<file path="src/rtl/ama_riscv_fetch_queue.sv">
`default_nettype none
// ============================================================================
// Module   : ama_riscv_fetch_queue
// Purpose  : {pc, inst} decoupling FIFO between imem response and decode;
//            drives a NOP when empty and flushes in one cycle on redirect.
// Revision : 1.0 - initial release
// ============================================================================
module ama_riscv_fetch_queue #(
  parameter int          DEPTH = 4,
  parameter logic [31:0] NOP   = 32'h0000_0013
) (
  input  logic                   clk,
  input  logic                   rst,
  input  logic                   flush,
  input  logic                   in_valid,
  input  logic [31:0]            in_pc,
  input  logic [31:0]            in_inst,
  output logic                   in_ready,
  output logic                   out_valid,
  output logic [31:0]            out_pc,
  output logic [31:0]            out_inst,
  input  logic                   out_ready,
  output logic [$clog2(DEPTH):0] count
);

  localparam int          AW      = $clog2(DEPTH);
  localparam logic [AW:0] PTR_ONE = {{AW{1'b0}}, 1'b1};

  // Pointers carry one extra wrap bit so full and empty are distinguishable.
  logic [AW:0]  wr_ptr_q, wr_ptr_d;
  logic [AW:0]  rd_ptr_q, rd_ptr_d;
  logic [31:0]  pc_mem_q   [DEPTH];
  logic [31:0]  inst_mem_q [DEPTH];

  logic full, empty, push, pop;
  logic [AW-1:0] wr_idx, rd_idx;

  assign wr_idx = wr_ptr_q[AW-1:0];
  assign rd_idx = rd_ptr_q[AW-1:0];

  assign full  = (wr_idx == rd_idx) && (wr_ptr_q[AW] != rd_ptr_q[AW]);
  assign empty = (wr_ptr_q == rd_ptr_q);

  assign in_ready  = !full;
  assign out_valid = !empty;
  assign push      = in_valid  && in_ready  && !flush;
  assign pop       = out_valid && out_ready && !flush;
  assign count     = wr_ptr_q - rd_ptr_q;

  assign out_pc   = empty ? 32'h0 : pc_mem_q[rd_idx];
  assign out_inst = empty ? NOP   : inst_mem_q[rd_idx];

  always_comb begin
    wr_ptr_d = wr_ptr_q;
    rd_ptr_d = rd_ptr_q;
    if (flush) begin
      wr_ptr_d = '0;
      rd_ptr_d = '0;
    end else begin
      if (push) wr_ptr_d = wr_ptr_q + PTR_ONE;
      if (pop)  rd_ptr_d = rd_ptr_q + PTR_ONE;
    end
  end

  always_ff @(posedge clk) begin
    if (rst) begin
      wr_ptr_q <= '0;
      rd_ptr_q <= '0;
    end else begin
      wr_ptr_q <= wr_ptr_d;
      rd_ptr_q <= rd_ptr_d;
    end
  end

  // Storage is not reset; entries are only observable while valid.
  always_ff @(posedge clk) begin
    if (push) begin
      pc_mem_q[wr_idx]   <= in_pc;
      inst_mem_q[wr_idx] <= in_inst;
    end
  end

endmodule
`default_nettype wire
</file>
<file path="config.mk">
export PLATFORM = ihp-sg13g2
export DESIGN_NAME = ama_riscv_fetch_queue
export DESIGN_NICKNAME = d
export VERILOG_FILES = /design/src/rtl/ama_riscv_fetch_queue.sv
export SDC_FILE = /design/constraint.sdc
export NUM_CORES = 1
export LEC_CHECK = 0
export BUFFER_PORTS_ARGS = -buffer_cell sg13g2_buf_2
export CORE_MARGIN = 30
export CORE_UTILIZATION = 58
export DETAILED_ROUTE_END_ITERATION = 16
export PLACE_DENSITY = 0.82
export REMOVE_ABC_BUFFERS = 1
export SLEW_MARGIN = 20
export SYNTH_ARGS = -nofsm -noshare
export SYNTH_HDL_FRONTEND = slang
export SYNTH_SLANG_ARGS = --single-unit
</file>
<file path="constraint.sdc">
create_clock -name clk -period 1.69 [get_ports clk]
set_input_delay 0.169 -clock clk [delete_from_list [all_inputs] [get_ports clk]]
set_output_delay 0.169 -clock clk [all_outputs]
set_load 0.02 [all_outputs]
</file>
==> results_dict.tcl <==
set metrics [dict create \
    slew_headroom_pct 88.9 \
    timing.hold.ws_ns 0.0828 \
    period_share_pct 93.5 \
    dp_slack_ns 0.124 \
    synth_area_leaders "dfrbpq_1 (58%), mux2_1 (21%), mux4_1 (11%)" \
    antenna_cells 0 \
    pwr-share-comb_pct 8.5 \
    fmax_mhz 633 \
    wl_per_cell_um 30.6 \
    cts_made_buffers 42 \
    dp.cells 1198 \
    synth_compound_area_share_pct 0.504 \
    ys_seq_area_share_pct 58.0 \
    cts_tree "done" \
    grt_usage_pct 7.70 \
    grt_pass1_wl_mm 58.3 \
    initial_utilization_pct 59.1 \
    start_kind "flop" \
    crit_chain "xor2_1, nor3_2, nor3_1, buf_8, buf_1, mux2_1" \
    cts_hold_buffers 0 \
    power_mw 17.3 \
    yosys.area.top_type "dfrbpq_1" \
    first_iter_violations 323 \
    htreeDepth 3 \
    synth_top_area_share_pct 58.0 \
    remaining_drc_errors 0 \
    finalCriticalPeriod_ns 1.58 \
    rsz0062_at_grt "no" \
    grt_overflow 0 \
    seqPwrFrac_pct 58.9 \
    drv_fanout 0 \
    multiInputGateArea_sq_mm 0.00827 \
    die_height_um 256 \
    critPathSlowestCell "buf_1" \
    setup-violations-final 0 \
    num_vias 7072 \
    fin_skew_ns 0.00601 \
    worstMarginPinSlew_ns 0.279 \
    yosysWarningCount 1 \
    required_ns 1.87 \
    ioPinCount 138 \
    finalInstanceArea_sq_mm 0.0275 \
    cts_buffer_depth 3 \
    synth_seq_cells 264 \
    p_int_mw 14.6 \
    clockRootBuffer "buf_8" \
    yosysUniqueCellTypes 33 \
    pwr-share-clk_pct 32.6 \
    yosys.area_share.xor_xnor_pct 0.456 \
    synth_cells 769 \
    fin_ws_ns 0.110 \
    via_per_inst 5.59 \
    routed_wl_mm 38.7 \
    powerDensity_mw_per_mm2 629 \
    dr_wl_metal3_mm 16.8 \
    synth_mux_area_share_pct 31.8 \
    dr.pass1.iters 4 \
    hp-class "in2reg" \
    drt-metal2-wl_mm 21.4 \
    tap_cells 0 \
    maxCapViolCount 0 \
    syn2layout_area_growth_pct 23.4 \
    place.gp.congestion 0.515 \
    worstSetupPathType "reg2reg" \
    portBuffers 137 \
    netlist_area_sq_mm 0.0223 \
    switching_share_pct 15.9 \
    drive_above_1_share_pct 19.1 \
    die_w_um 256 \
    ir_drop_v 0.0108 \
    final_hold_viol_count 0 \
    p_leak_nw 871 \
    grt_pass1_vias 7973 \
    n_fill_cell 1462 \
    arrival_ns 1.76 \
    maxSlewViolCount 0 \
    dp_hpwl_mm 29.7 \
    seq_area_sq_mm 0.0129 \
    synthFlopType "dfrbpq_1" \
    worstSetupEndpointType "flop" \
    final_nets 1328 \
    avgSynthCellArea_sq_um 29.0 \
    status "finished clean" \
    placed_area_sq_mm 0.0253 \
    core_sq_mm 0.0378 \
    crit_path_max_fanout 8 \
    dieArea_sq_mm 0.0656 \
    cts.sinks 264 \
    synth-simple-area-share_pct 4.35 \
    antenna_left 0 \
    tns_ns 0 \
    clk_pin_slew_worst_paths_ns 0.03 \
    insertion_delay_ns 0.30 \
    antenna_found_initial 0 \
    synth_comb_area_leader "multiplexers" \
    crit_path_max_incr_delay_ns 0.25 \
    grt_start_max_net_pins 9 \
    final_cells 1264 \
    wl_metal4_um 508 \
    power_switching_mw 2.74 \
    std_cell_rows 51 \
    fin_util_pct 72.9 \
]
## worst max-delay path, delay by kind of cell (launching register included)
kind          cells  cell delay, ns
xor+xnor          1            0.23
buf+inv           2            0.41
flops             1            0.24
mux               1            0.23
simple gates      2            0.35
## layout by cell type, fill, tap and decap left out, drive strengths merged, types with 5 or more instances in the layout
| cell | netlist | routed |
|---|---|---|
| buf | 55 | 287 |
| tiehi | 1 | 264 |
| dfrbpq | 264 | 264 |
| mux2 | 256 | 256 |
| mux4 | 64 | 64 |
| and2 | 61 | 61 |
| a21oi | 8 | 8 |
| inv | 8 | 8 |
| or2 | 6 | 6 |
| xnor2 | 5 | 5 |
| nor2 | 5 | 5 |
| nand4 | 5 | 5 |
## state kept, by name, indices dropped and copies added (netlist names), named ones only
register / count
inst_mem_q: 128
wr_ptr_q: 3
pc_mem_q: 128
rd_ptr_q: 3
## Yosys cell counts (6+ instances only)
master / number
a21oi_1: 8
and2_1: 61
buf_1: 17
buf_16: 7
buf_2: 8
buf_8: 22
dfrbpq_1: 264
inv_1: 6
mux2_1: 256
mux4_1: 64
or2_1: 6
## layout make-up
class / count / area share, %
repair buffers: 238 / 8.42
tie cells: 264 / 6.96
inverters: 8 / 0.198
multi-input cells: 441 / 30.0
clock buffers: 49 / 7.36
flip-flops and latches: 264 / 47.0
## kinds of logic (layout without fill, tap and decap cells)
group,count (synthesis),count (layout)
DFF,264,264
muxes,320,320
and+or+nand+nor,102,102
other,1,264
buffers and inverters,63,295
AOI/OAI and AO/OA,12,12
xor gates and xnor gates,7,7
## per-layer routing
metal	vias up	share of wire, %	GRT usage (%)
Metal3	54	43	12.2
Metal1	3815	-	-
Metal5	-	0	0
Metal4	0	1.3	0
Metal2	3203	55	19.3
## final timing paths
check                                            startpoint                           to  cells after the start  slack, ns
worst min-delay path                            in_inst[22]  inst_mem_q[3][22]$_DFFE_PP_                      2       0.08
worst max register to register     wr_ptr_q[1]$_SDFFE_PP0P_    pc_mem_q[2][28]$_DFFE_PP_                      6       0.11
worst min register to register  inst_mem_q[2][31]$_DFFE_PP_  inst_mem_q[2][31]$_DFFE_PP_                      1       0.31
worst max-delay path               wr_ptr_q[1]$_SDFFE_PP0P_    pc_mem_q[2][28]$_DFFE_PP_                      6       0.11
## power groups by stage
stage / logic, mW / registers (mW) / clock network, mW
floorplan: 1.13 / 10.1 / 0
global placement: 1.41 / 10.2 / 0
detailed placement: 1.45 / 10.2 / 0
CTS: 1.48 / 10.2 / 5.69
global route: 1.61 / 10.3 / 5.90
finish: 1.48 / 10.2 / 5.64
## timing repair
action / in CTS / in global routing
gates resized for setup: 5 / 1
setup endpoints to repair: 48 / 49
pin swaps: 3 / 1
setup buffers: 17 / 5
(Power assumes the default switching activity.)
